### config.mk
export PLATFORM = ihp-sg13g2
export DESIGN_NAME = irq_controller_flat
export DESIGN_NICKNAME = d
export VERILOG_FILES = /design/src/rtl/irq_controller_if.sv /design/src/rtl/irq_controller.sv /design/src/flat_wrapper.sv
export SDC_FILE = /design/constraint.sdc
export NUM_CORES = 1
export LEC_CHECK = 0
export BUFFER_PORTS_ARGS = -buffer_cell sg13g2_buf_4
export CAP_MARGIN = 15
export CORE_UTILIZATION = 54
export CTS_CLUSTER_DIAMETER = 100
export DETAILED_ROUTE_END_ITERATION = 10
export HOLD_SLACK_MARGIN = 0.05
export PLACE_DENSITY = 0.81
export SKIP_LAST_GASP = 1
export SYNTH_ARGS = -nofsm -noshare
export SYNTH_HDL_FRONTEND = slang
export SYNTH_SLANG_ARGS = --single-unit
### constraint.sdc
create_clock -name clk -period 1.43 [get_ports clk]
set_clock_uncertainty 0.2 [all_clocks]
set_input_delay 0.0715 -clock clk [delete_from_list [all_inputs] [get_ports clk]]
set_output_delay 0.0715 -clock clk [all_outputs]
set_load 0.01 [all_outputs]
### src/rtl/irq_controller_if.sv
// Bus bundle between the CPU-side logic and the interrupt controller.
// Signal names match the controller's documented port list.
interface irq_controller_if;
    logic       cpu_en;
    logic [2:0] irq_in;
    logic       enable_we;
    logic [2:0] enable_wdata;
    logic       exceptClear;
    logic       eret_clearSignal;
    logic [2:0] interruptSignal;
    logic [2:0] irq_pending;
    logic [2:0] irq_enable;
    logic       in_service;
    logic [7:0] req_wait_cycles;

    modport master (
        output cpu_en, irq_in, enable_we, enable_wdata, exceptClear, eret_clearSignal,
        input  interruptSignal, irq_pending, irq_enable, in_service, req_wait_cycles
    );

    modport slave (
        input  cpu_en, irq_in, enable_we, enable_wdata, exceptClear, eret_clearSignal,
        output interruptSignal, irq_pending, irq_enable, in_service, req_wait_cycles
    );
endinterface

### src/rtl/irq_controller.sv
// Three-source interrupt controller: synchronizes request lines, latches them
// into a pending register, and hands one fixed-priority grant at a time to the
// CPU (bit 0 highest priority).
//
// state   | meaning
// --------+-----------------------------------------------------------
// IDLE    | no grant outstanding; arbitrate among pending & enabled
// REQUEST | grant presented on interruptSignal, waiting for exceptClear
// SERVICE | CPU inside handler; no nesting until eret
module irq_controller #(
    parameter bit LEVEL_MODE = 1'b0
) (
    input logic             clk,
    input logic             rst,
    irq_controller_if.slave bus
);
    typedef enum logic [1:0] {
        IDLE    = 2'd0,
        REQUEST = 2'd1,
        SERVICE = 2'd2
    } state_t;

    state_t     state;
    state_t     stateNext;
    logic [2:0] syncS1;
    logic [2:0] syncS2;
    logic [2:0] syncS2d;
    logic [2:0] setMask;
    logic [2:0] clearMask;
    logic [2:0] pendReg;
    logic [2:0] enableReg;
    logic [2:0] activeReq;
    logic [2:0] lowestReq;
    logic [2:0] grantReg;
    logic [2:0] grantNext;
    logic [7:0] waitReg;
    logic [7:0] waitNext;
    logic       serviceReg;

    assign bus.interruptSignal = grantReg;
    assign bus.irq_pending     = pendReg;
    assign bus.irq_enable      = enableReg;
    assign bus.in_service      = serviceReg;
    assign bus.req_wait_cycles = waitReg;

    // Two-flop synchronizer plus delayed copy for edge detection; never frozen.
    always_ff @(posedge clk or negedge rst) begin
        if (!rst) begin
            syncS1  <= 3'b000;
            syncS2  <= 3'b000;
            syncS2d <= 3'b000;
        end else begin
            syncS1  <= bus.irq_in;
            syncS2  <= syncS1;
            syncS2d <= syncS2;
        end
    end

    // s2_d resets low, so a line already high at reset release counts as one edge.
    assign setMask   = LEVEL_MODE ? syncS2 : (syncS2 & ~syncS2d);
    assign activeReq = pendReg & enableReg;
    // Isolate the lowest set bit: highest-priority request.
    assign lowestReq = activeReq & (~activeReq + 3'd1);

    // Pending and enable registers; a set on the same edge as a clear wins.
    always_ff @(posedge clk or negedge rst) begin
        if (!rst) begin
            pendReg   <= 3'b000;
            enableReg <= 3'b111;
        end else begin
            pendReg <= (pendReg & ~clearMask) | setMask;
            if (bus.enable_we) begin
                enableReg <= bus.enable_wdata;
            end
        end
    end

    // FSM state, presented grant, wait counter and in-service flag.
    always_ff @(posedge clk or negedge rst) begin
        if (!rst) begin
            state      <= IDLE;
            grantReg   <= 3'b000;
            waitReg    <= 8'd0;
            serviceReg <= 1'b0;
        end else begin
            state      <= stateNext;
            grantReg   <= grantNext;
            waitReg    <= waitNext;
            serviceReg <= (stateNext == SERVICE);
        end
    end

    // Next-state, grant and wait-count logic; everything holds while cpu_en is low.
    always_comb begin
        stateNext = state;
        grantNext = grantReg;
        waitNext  = waitReg;
        clearMask = 3'b000;
        if (bus.cpu_en) begin
            case (state)
                IDLE: begin
                    if (activeReq != 3'b000) begin
                        stateNext = REQUEST;
                        grantNext = lowestReq;
                        waitNext  = 8'd0;
                    end
                end
                REQUEST: begin
                    if (waitReg != 8'hFF) begin
                        waitNext = waitReg + 8'd1;
                    end
                    // Acknowledge takes precedence over a mask withdrawal.
                    if (bus.exceptClear) begin
                        stateNext = SERVICE;
                        grantNext = 3'b000;
                        clearMask = grantReg;
                    end else if ((grantReg & enableReg) == 3'b000) begin
                        stateNext = IDLE;
                        grantNext = 3'b000;
                    end
                end
                SERVICE: begin
                    if (bus.eret_clearSignal) begin
                        stateNext = IDLE;
                    end
                end
                default: begin
                    stateNext = IDLE;
                    grantNext = 3'b000;
                end
            endcase
        end
    end
endmodule

### src/flat_wrapper.sv
// flat-port wrapper written by rule: the top's interface ports become plain ports
module irq_controller_flat 
#(
    parameter bit LEVEL_MODE = 1'b0
)
  (clk, rst, bus_cpu_en, bus_irq_in, bus_enable_we, bus_enable_wdata, bus_exceptClear, bus_eret_clearSignal, bus_interruptSignal, bus_irq_pending, bus_irq_enable, bus_in_service, bus_req_wait_cycles);
  irq_controller_if bus_i ();
  input logic clk;
  input logic rst;
  input wire logic [$bits(bus_i.cpu_en)-1:0] bus_cpu_en;
  input wire logic [$bits(bus_i.irq_in)-1:0] bus_irq_in;
  input wire logic [$bits(bus_i.enable_we)-1:0] bus_enable_we;
  input wire logic [$bits(bus_i.enable_wdata)-1:0] bus_enable_wdata;
  input wire logic [$bits(bus_i.exceptClear)-1:0] bus_exceptClear;
  input wire logic [$bits(bus_i.eret_clearSignal)-1:0] bus_eret_clearSignal;
  output wire logic [$bits(bus_i.interruptSignal)-1:0] bus_interruptSignal;
  output wire logic [$bits(bus_i.irq_pending)-1:0] bus_irq_pending;
  output wire logic [$bits(bus_i.irq_enable)-1:0] bus_irq_enable;
  output wire logic [$bits(bus_i.in_service)-1:0] bus_in_service;
  output wire logic [$bits(bus_i.req_wait_cycles)-1:0] bus_req_wait_cycles;
  assign bus_i.cpu_en = bus_cpu_en;
  assign bus_i.irq_in = bus_irq_in;
  assign bus_i.enable_we = bus_enable_we;
  assign bus_i.enable_wdata = bus_enable_wdata;
  assign bus_i.exceptClear = bus_exceptClear;
  assign bus_i.eret_clearSignal = bus_eret_clearSignal;
  assign bus_interruptSignal = bus_i.interruptSignal;
  assign bus_irq_pending = bus_i.irq_pending;
  assign bus_irq_enable = bus_i.irq_enable;
  assign bus_in_service = bus_i.in_service;
  assign bus_req_wait_cycles = bus_i.req_wait_cycles;
  irq_controller #(.LEVEL_MODE(LEVEL_MODE)) u_core (.clk(clk), .rst(rst), .bus(bus_i));
endmodule
# Word level (Yosys, flattened, before mapping)
# Index checks and enable logic that the tools add are counted.
[totals]
ff_bits = 29
out_inout_bits = 18
wordCells = 50
[classes]
add_sub_neg = 2
eq_ne = 7
n_mux = 16
bitwise = 10
reduce_logical = 6
[op_table]
columns = ["operator", "count"]
rows = [
  ["$mux W3", 6],
  ["$mux W8", 2],
  ["$pmux W8 S2", 1],
  ["$and A3 B3 Y3", 5],
  ["$mux W2", 5],
  ["$not A3 Y3", 3],
  ["$pmux W3 S3", 1],
  ["$add A8 B1 Y8 const B", 1],
  ["$ne A8 B8 Y1 const B", 1],
  ["$reduce_and A4 Y1", 2],
  ["$pmux W2 S3", 1],
  ["$eq A2 B2 Y1 const B", 2],
  ["$ne A2 B1 Y1 const B", 2],
  ["$add A3 B1 Y3 const B", 1],
  ["$logic_not A3 Y1", 1],
  ["$ne A3 B2 Y1 const B", 1],
  ["$or A3 B3 Y3", 1],
  ["$reduce_bool A3 Y1", 1],
  ["$eq A2 B1 Y1 const B", 1],
  ["$logic_not A2 Y1", 1],
  ["$reduce_bool A2 Y1", 1],
  ["$not A1 Y1", 1],
]

# Depth between registers and ports, before layout
# Gate-level depths: netlist (run 1).
[depth]
ltp_word = 7
ltp_mapped = 5
ltp_nobuf = 4

# Least setup slack after synthesis (run 1)
# No wires, ideal clock.
[synth_path]
kind = "reg-to-reg"
startpoint = "register u_core.waitReg[0], in the netlist u_core.bus.req_wait_cycles[0]"
endpoint = "register u_core.waitReg[6], in the netlist u_core.bus.req_wait_cycles[6]"
setup_time_ns = 0.133
arrival_ns = 0.817
t_required_ns = 1.097
setup_slack_ns = 0.280
path_stages_with_launch = 5
path_buffers = 0
cell_sequence = "dfrbpq_1 nand4_1 nor3_2 a21o_1 a22oi_1"
[synth_between]
elab_chain_cells = 3
word_cells_on_any_way = 6
cone_classes = "add/sub (1); eq/ne (2); mux (2); reduce/logical (1)"
[synth_rtl]
columns = ["item", "line", "source"]
rows = [
  ["start: declaration", "irq_controller.sv:36", "logic [7:0] waitReg;"],
  ["start signal: assignment", "irq_controller.sv:88", "waitReg <= waitNext;"],
  ["$add A8 B1 Y8 / $ne A8 B8 Y1 (equally long branches)", "irq_controller.sv:110, irq_controller.sv:109", ""],
  ["$mux W8 / $ne A2 B1 Y1 (equally long branches)", "-", ""],
  ["$pmux W8 S2 / $reduce_and A4 Y1 (equally long branches)", "-", ""],
]
# Parallel ways exist; a longest one is shown, timed or not. The select of a mux whose other input is x is not followed.
# A chain may end at the register's enable or synchronous reset.

# Final worst setup path (run 1)
# Same ends and word-level chain as after synthesis.

==> flow_metrics.tcl, run 1 <==
set metrics [dict create \
    outcome "finished, final reports clean" \
    seq_area_frac_synth_pct 58.5 \
    path_class "reg -> reg" \
    final.min_clock_period_ns 1.27 \
    cp_data_required_time_ns 1.34 \
    hpwl_mm 3.24 \
    synthMuxAreaShare_pct 0 \
    htree_levels 3 \
    clkTransAtPathRegs_ns 0.06 \
    cts_buffer_depth 2 \
    place_ws_ns 0.162 \
    synth_simple_gate_area_share_pct 23.6 \
    nFillCells 175 \
    finalSetupTns_ns 0 \
    hold_path.class "reg -> reg" \
    die_area_mm2 0.0104 \
    area_delta_synth_final_pct 35.6 \
    rsz0062_at_grt "no" \
    numPortBuffers 29 \
    grt_pass1_vias 1278 \
    start_util_pct 56.7 \
    postCtsHoldBufs 19 \
    p_leak_nw 89.6 \
    multi_input_area_um2 902 \
    vias 1222 \
    p_per_area_mw_per_mm2 671 \
    die_w_um 102 \
    overflow 0 \
    start_kind "flip-flop" \
    finalMaxSlewViolations 0 \
    grt_max_degree 9 \
    cts-resized-gates 0 \
    fmax_ghz 0.786 \
    ys_warn_count 1 \
    fin_ws_ns 0.158 \
    ys_seq_elements 29 \
    netlist_area_mm2 0.00243 \
    via_per_inst 5.93 \
    cp.arrival_ns 1.18 \
    placement.cell_area_mm2 0.00289 \
    layout_common_cells "buf_4, dfrbpq_1, o21ai_1" \
    cts_setup_buffers 0 \
    core_area_mm2 0.00429 \
    slew_headroom_pct 86.8 \
    post_drt_wl_per_cell_um 22.5 \
    grt_pass1_wl_mm 7.70 \
    combinationalPowerShare_pct 23.4 \
    ir_drop_mv 6.08 \
    pwr-share-clk_pct 14.5 \
    root_buffer "buf_2" \
    internal-power_mw 1.66 \
    synth_compound_area_share_pct 13.5 \
    clk_latency_ns 0.23 \
    antenna_cells 0 \
    cpPeakStageDelay_ns 0.33 \
    worst_pin_slew_ns 0.330 \
    drt-initial-drc-count 59 \
    sw_frac_of_total_pct 25.1 \
    firstDrtPassIters 4 \
    post-route-drc-count 0 \
    drv_fanout 0 \
    hold_viol_final 0 \
    numCtsBuffers 9 \
    path_cells "nand4_1 > or4_1 > a22oi_1" \
    crit_fanout 8 \
    syn_inst 141 \
    clock-sinks 29 \
    finalCritPeriodShare_pct 89.0 \
    synth_cell_types 22 \
    nets 217 \
    regArea_mm2 0.00142 \
    synth_comb_area_leader "simple AND/OR/NAND/NOR gates" \
    setup.worst_path.end_class "flip-flop" \
    finalPower_mw 2.21 \
    crit_buf_inv 0 \
    cp_slowest_cell "nand4_1" \
    io_pins 30 \
    antenna_found_initial 0 \
    seqPwrFrac_pct 62.1 \
    tritoncts "done" \
    fin_area_mm2 0.00329 \
    synth_nets 153 \
    synth_xor_area_share_pct 0 \
    grt_usage_pct 6.79 \
    fp.dieH_um 102 \
    fp-row-count 17 \
    drtAntennaViolNets 0 \
    final_layout_size_suffix_gt1_share_pct 21.4 \
    drv_cap 0 \
    cp_top_family "simple AND/OR/NAND/NOR gates" \
    setup_viol 0 \
    wl_mm 4.63 \
    tapCellCount 0 \
    avgSynthCellArea_um2 17.2 \
    gp_congestion 0.489 \
    hold_ws_ns 0.0570 \
    power_switching_mw 0.554 \
]
## layer usage
layer	part of all wire, %	vias up	wire length (µm)	global-route usage, %
Metal5	0	-	0	0
Metal4	3.9	0	182	1.13
Metal3	43	25	2000	10.4
Metal2	53	559	2440	16.6
Metal1	-	638	-	-
## state kept, by name (all words and copies together), names as in the netlist, 2 cells and up
signal,flops
u_core.syncS2d,3
u_core.bus.irq_enable,3
u_core.syncS2,3
u_core.bus.interruptSignal,3
u_core.syncS1,3
u_core.state,2
u_core.bus.req_wait_cycles,8
u_core.bus.irq_pending,3
## per-stage QoR
stage / instances / utilization, %
finish: 206 / 76.9
global route: 206 / 76.9
floorplan: 141 / -
global placement: 175 / 67.3
detailed placement: 175 / 67.3
CTS: 206 / 76.9
## power groups by stage
stage | combinational, mW | clock (mW) | sequential [mW]
6_report | 0.517 | 0.320 | 1.37
5_1_grt | 0.574 | 0.364 | 1.39
4_1_cts | 0.518 | 0.323 | 1.37
3_5_place_dp | 0.476 | 0 | 1.39
3_3_place_gp | 0.471 | 0 | 1.38
2_1_floorplan | 0.242 | 0 | 1.38
## cell usage after synthesis (all sizes together)
cell type	number	area, µm²
inv	17	92.5
nand2b	6	54.4
nor2b	4	43.5
nor3	3	41.7
buf	2	14.5
a21o	2	25.4
nand3b	1	12.7
dfrbpq	29	1420
a22oi	2	21.7
and4	2	29.0
and2	4	36.3
o21ai	24	218
nand2	9	65.3
nand4	3	32.7
nand3	13	118
or4	4	59.9
a21oi	7	63.5
nor2	8	58.1
nor4	1	21.8
## cell type report
cell class              count  area share [%]
clock inverters             3           0.496
inverters                  17            2.81
flip-flops and latches     29            43.1
repair buffers             55            23.7
clock buffers               9            2.48
multi-input cells          93            27.4
## final timing paths
| kind | slack, ns | to | cells after the start | start |
|---|---|---|---|---|
| max | 0.16 | u_core.bus.req_wait_cycles[6] | 3 | u_core.bus.req_wait_cycles[0] |
| min | 0.06 | u_core.bus.irq_pending[2] | 1 | u_core.syncS2d[2] |
| max reg2reg | 0.16 | u_core.bus.req_wait_cycles[6] | 3 | u_core.bus.req_wait_cycles[0] |
| min reg2reg | 0.06 | u_core.bus.irq_pending[2] | 1 | u_core.syncS2d[2] |
| max in group asynchronous | 0.55 | u_core.state[0] | 3 | rst |
| min in group asynchronous | 0.21 | u_core.bus.req_wait_cycles[4] | 2 | rst |
## worst register-to-register path, delay by kind of cell, from the launching register on
family	cells	stage delay [ns]
compound gates	1	0.09
flops	1	0.26
simple gates	2	0.60
## kinds of logic (layout without fill, tap and decap cells)
group,after synthesis,after routing
AOI/OAI and AO/OA,35,35
DFF,29,29
buffers and inverters,19,84
and+or+nand+nor,58,58
No activity file was read; power rests on OpenSTA's default activity.
==> run 2, diff against run 1 <==
CTS_BUF_LIST = sg13g2_buf_8 sg13g2_buf_16   (was not set)
==> run 2 against run 1 <==
  * Register-to-register slack got worse by 0.02 ns
  * Utilization grew 3.0 points
  * Global-route usage grew 0.38 points
  * Via count is 0.25% higher
  * Die area unchanged
  * Flip-flop and latch count unchanged
  * Critical path type is now in -> reg
  * Cell count unchanged
  * Wire length is 5.8% higher
  * Largest cell class unchanged
  * Fmax is 1.7% lower
  * Sequential share of layout area is 1.6 points lower
==> flow_metrics.tcl, run 2 (synthesis results as in run 1) <==
set metrics [dict create \
    rsz0062_at_grt "no" \
    cp.arrival_ns 1.14 \
    start_util_pct 56.7 \
    core_area_mm2 0.00429 \
    hpwl_mm 3.24 \
    numPortBuffers 29 \
    grt_pass1_vias 1292 \
    wl_mm 4.90 \
    hold_path.class "reg -> reg" \
    overflow 0 \
    grt_pass1_wl_mm 8.04 \
    grt_usage_pct 7.17 \
    firstDrtPassIters 5 \
    area_delta_synth_final_pct 41.0 \
    fp-row-count 17 \
    outcome "finished, final reports clean" \
    finalMaxSlewViolations 0 \
    path_class "in -> reg" \
    cts-resized-gates 0 \
    p_leak_nw 86.3 \
    fp.dieH_um 102 \
    nets 217 \
    tritoncts "done" \
    numCtsBuffers 9 \
    slew_headroom_pct 86.1 \
    post_drt_wl_per_cell_um 23.8 \
    drt-initial-drc-count 114 \
    setup.worst_path.end_class "flip-flop" \
    fmax_ghz 0.773 \
    final.min_clock_period_ns 1.29 \
    cts_buffer_depth 2 \
    root_buffer "buf_8" \
    io_pins 30 \
    p_per_area_mw_per_mm2 760 \
    htree_levels 3 \
    antenna_cells 0 \
    cp_data_required_time_ns 1.28 \
    crit_fanout 6 \
    drv_cap 0 \
    largest_reg_flops 8 \
    die_area_mm2 0.0104 \
    clock-sinks 29 \
    drtAntennaViolNets 0 \
    clk_latency_ns 0.16 \
    finalCritPeriodShare_pct 90.5 \
    ir_drop_mv 7.38 \
    clkTransAtPathRegs_ns 0.02 \
    drv_fanout 0 \
    finalSetupTns_ns 0 \
    via_per_inst 5.95 \
    grt_max_degree 9 \
    setup_viol 0 \
    cts_setup_buffers 0 \
    nFillCells 163 \
    antenna_found_initial 0 \
    vias 1225 \
    final_layout_size_suffix_gt1_share_pct 21.4 \
    post-route-drc-count 0 \
    start_kind "input port" \
    die_w_um 102 \
    fin_area_mm2 0.00343 \
    hold_viol_final 0 \
    layout_common_cells "buf_4, dfrbpq_1, o21ai_1" \
    placement.cell_area_mm2 0.00289 \
    gp_congestion 0.489 \
    tapCellCount 0 \
    worst_pin_slew_ns 0.347 \
]
run 2: worst max-delay path, stage by stage:
cell           delay, ns
dlygate4sd3_1       0.35
buf_4               0.10
nor2b_2             0.15
nand3_1             0.21
nand2_1             0.09
and4_1              0.16
run 2: cell type report:
type                       count  area (µm²)  share of cell area, %
clock buffer                   9         212                   6.20
clock inverter                 3        16.3                  0.477
inverter                      17        92.5                   2.70
multi-input combinational     93         902                   26.3
sequential                    29        1420                   41.5
timing repair buffer          55         782                   22.8
run 2: where the power goes:
part / switching [mW] / internal [mW]
registers: 0.109 / 1.27
clock network: 0.234 / 0.466
logic: 0.258 / 0.262
run 2: path summary, 6_finish.rpt:
check                                              start                             to  slack [ns]  depth (start not counted)
max in group asynchronous                            rst              u_core.syncS2d[1]        0.48                          3
min in group asynchronous                            rst  u_core.bus.req_wait_cycles[5]        0.28                          2
hold / removal                         u_core.syncS2d[1]      u_core.bus.irq_pending[1]        0.07                          1
setup reg to reg           u_core.bus.req_wait_cycles[0]  u_core.bus.req_wait_cycles[7]        0.14                          4
hold reg to reg                        u_core.syncS2d[1]      u_core.bus.irq_pending[1]        0.07                          1
setup / recovery                              bus_cpu_en          u_core.bus.in_service        0.14                          6
run 2: through the flow:
step / utilization (%) / setup WS (ns) / power [mW] / hold slack (ns) / instances
floorplan: - / 0.280 / 1.62 / -0.0963 / 141
global placement: 67.3 / 0.248 / 1.85 / -0.0362 / 175
detailed placement: 67.3 / 0.162 / 1.87 / -0.0362 / 175
CTS: 79.9 / 0.156 / 2.61 / 0.0535 / 206
global route: 79.9 / 0.00696 / 2.73 / 0.0787 / 206
finish: 79.9 / 0.136 / 2.60 / 0.0655 / 206
run 2: routing by layer:
layer	track usage, %	routed length, µm
Metal5	0	1
Metal4	0.375	194
Metal3	10.3	2030
Metal2	19.3	2670
run 2: what timing repair did:
action	CTS	global route
endpoints found under the hold margin	27	0
hold buffers	19	0
setup endpoints to repair	0	0
==> run 3, diff against run 2 <==
ABC_AREA = 1   (was not set)
CORE_UTILIZATION = 55   (was 54)
PLACE_DENSITY = 0.86   (was 0.81)
clock period = 1.6 ns   (was 1.43 ns; I/O delays follow)
==> run 3 against run 2 <==
  * Cell count increased by 6.3%
  * Design area is 0.64% lower
  * Total power fell by 21%
==> flow_metrics.tcl, run 3 <==
set metrics [dict create \
    fp-row-count 17 \
    tapCellCount 0 \
    hold_viol_final 0 \
    die_w_um 101 \
    nets 230 \
    wl_mm 4.83 \
    hpwl_mm 3.03 \
    path_class "reg -> reg" \
    drt-initial-drc-count 99 \
    final_common_cell "nand2_1" \
    antenna_cells 0 \
    path_cells "inv_1 > nor2_1 > nand3_1 > nand2_1 > dlygate4sd3_1 > nor2b_1" \
    cts_buffer_depth 2 \
    cp.arrival_ns 1.31 \
    final_layout_size_suffix_gt1_share_pct 20.5 \
    grt_pass1_wl_mm 7.65 \
    metal2Wirelength_mm 2.83 \
    p_leak_nw 81.6 \
    finalCritPeriodShare_pct 91.7 \
    post-route-drc-count 0 \
    hold_path.class "reg -> reg" \
    crit_buf_inv 2 \
    setup_viol 0 \
    firstDrtPassIters 4 \
    area_delta_synth_final_pct 43.3 \
    grt_pass1_vias 1172 \
    numPortBuffers 29 \
    route.metal4.wl_um 292 \
    tritoncts "done" \
    drv_cap 0 \
    synthMostInstantiatedCell "nand2_1" \
    start_kind "flip-flop" \
    drv_fanout 0 \
    finalSetupTns_ns 0 \
    ys_warn_count 1 \
    synth_top_area_share_pct 59.8 \
    placement.cell_area_mm2 0.00283 \
    cpPeakStageDelay_ns 0.38 \
    drtAntennaViolNets 0 \
    start_util_pct 56.6 \
    clock-sinks 29 \
    synth_nets 164 \
    outcome "finished, final reports clean" \
    gp_congestion 0.472 \
    die_area_mm2 0.0101 \
    clk_latency_ns 0.17 \
    rsz0062_at_grt "no" \
    core_area_mm2 0.00419 \
    cp_top_family "buffers and inverters" \
    largest_reg_flops 8 \
    cp_slowest_cell "dlygate4sd3_1" \
    layout_common_cells "nand2_1, buf_4, dfrbpq_1" \
    synth_cell_types 15 \
    ys_seq_elements 29 \
    fmax_ghz 0.681 \
    htree_levels 3 \
    ir_drop_mv 6.94 \
    yosysTopAreaCell "dfrbpq_1" \
    grt_usage_pct 7.36 \
    seq_area_frac_synth_pct 59.8 \
    vias 1236 \
    wl_metal3_mm 1.71 \
    worst_pin_slew_ns 0.240 \
    fp.dieH_um 101 \
    antenna_found_initial 0 \
    slew_headroom_pct 90.4 \
    cts-resized-gates 0 \
    netlist_area_mm2 0.00238 \
    via_per_inst 5.64 \
    ys_top_cells_by_count "nand2_1, dfrbpq_1, inv_1" \
    root_buffer "buf_8" \
    overflow 0 \
    post_drt_wl_per_cell_um 22.1 \
    numCtsBuffers 9 \
    avgSynthCellArea_um2 15.6 \
    setup.worst_path.end_class "flip-flop" \
    finalMaxSlewViolations 0 \
    grt_max_degree 9 \
    yosys-top-cells-area "dfrbpq_1, nand2_1, nor2_1, inv_1, nand3_1" \
    fin_area_mm2 0.00340 \
    clkTransAtPathRegs_ns 0.02 \
    finalCoreUtilization_pct 81.1 \
    io_pins 30 \
    cp_data_required_time_ns 1.44 \
    crit_fanout 4 \
    p_per_area_mw_per_mm2 602 \
    synth_ff_type "dfrbpq_1" \
    syn_inst 152 \
    final.min_clock_period_ns 1.47 \
]
run 3: cell types whose count changed after synthesis, moves of 3 or more:
| cell | previous run | this run |
|---|---|---|
| inv_1 | 17 | 22 |
| a21oi_1 | 7 | 3 |
| nand2_1 | 9 | 44 |
| or4_1 | 3 | 0 |
| nand3_1 | 13 | 9 |
| nor3_1 | 1 | 9 |
| nor2_1 | 8 | 17 |
| and2_1 | 4 | 0 |
| o21ai_1 | 24 | 8 |
| nand2b_1 | 6 | 0 |
run 3: stage by stage:
step                      total power [mW]  worst slack (ns)  cells  hold WS [ns]
after detailed placement              1.37             0.258    185       -0.0278
after CTS                             2.05            0.0467    218        0.0634
after floorplan                       1.24             0.416    152       -0.0878
final                                 2.05             0.133    219        0.0741
after global routing                  2.13            0.0197    219        0.0942
after global placement                1.36             0.367    185       -0.0278
run 3: power breakdown:
part	internal, mW	switching [mW]
Clock	0.417	0.211
Combinational	0.156	0.143
Sequential	1.07	0.0549
run 3: area by class of cell:
| cell class | instances | area (µm²) |
|---|---|---|
| Sequential cell | 29 | 1420 |
| Multi-Input combinational cell | 100 | 827 |
| Timing Repair Buffer | 55 | 800 |
| Fill cell | 161 | 791 |
| Clock buffer | 9 | 212 |
| Inverter | 23 | 127 |
| Clock inverter | 3 | 16.3 |
run 3: worst paths after layout:
check                                             to  cells past startpoint              start  slack [ns]
setup / recovery               u_core.bus.in_service                      6    u_core.state[0]        0.13
hold reg to reg            u_core.bus.irq_pending[0]                      1  u_core.syncS2d[0]        0.07
min in group asynchronous           u_core.syncS2[1]                      2                rst        0.29
hold / removal             u_core.bus.irq_pending[0]                      1  u_core.syncS2d[0]        0.07
setup reg to reg               u_core.bus.in_service                      6    u_core.state[0]        0.13
max in group asynchronous      u_core.bus.in_service                      3                rst        0.60
run 3: cells by family after synthesis:
group	after synthesis	share of synthesized area, %
buffers and inverters	23	5.35
and+or+nand+nor	88	30.2
AOI/OAI and AO/OA	12	4.66
DFF	29	59.8
run 3: what timing repair did:
item | in CTS | in global routing
setup endpoints to repair | 0 | 2
setup buffers | 0 | 1
endpoints found under the hold margin | 28 | 0
hold buffers | 21 | 0
run 3: layer usage:
layer	vias up	share of wire, %	global-route usage [%]
Metal4	0	6.0	0.0997
Metal1	637	-	-
Metal2	544	59	21.9
Metal5	-	0	0
Metal3	55	35	9.16
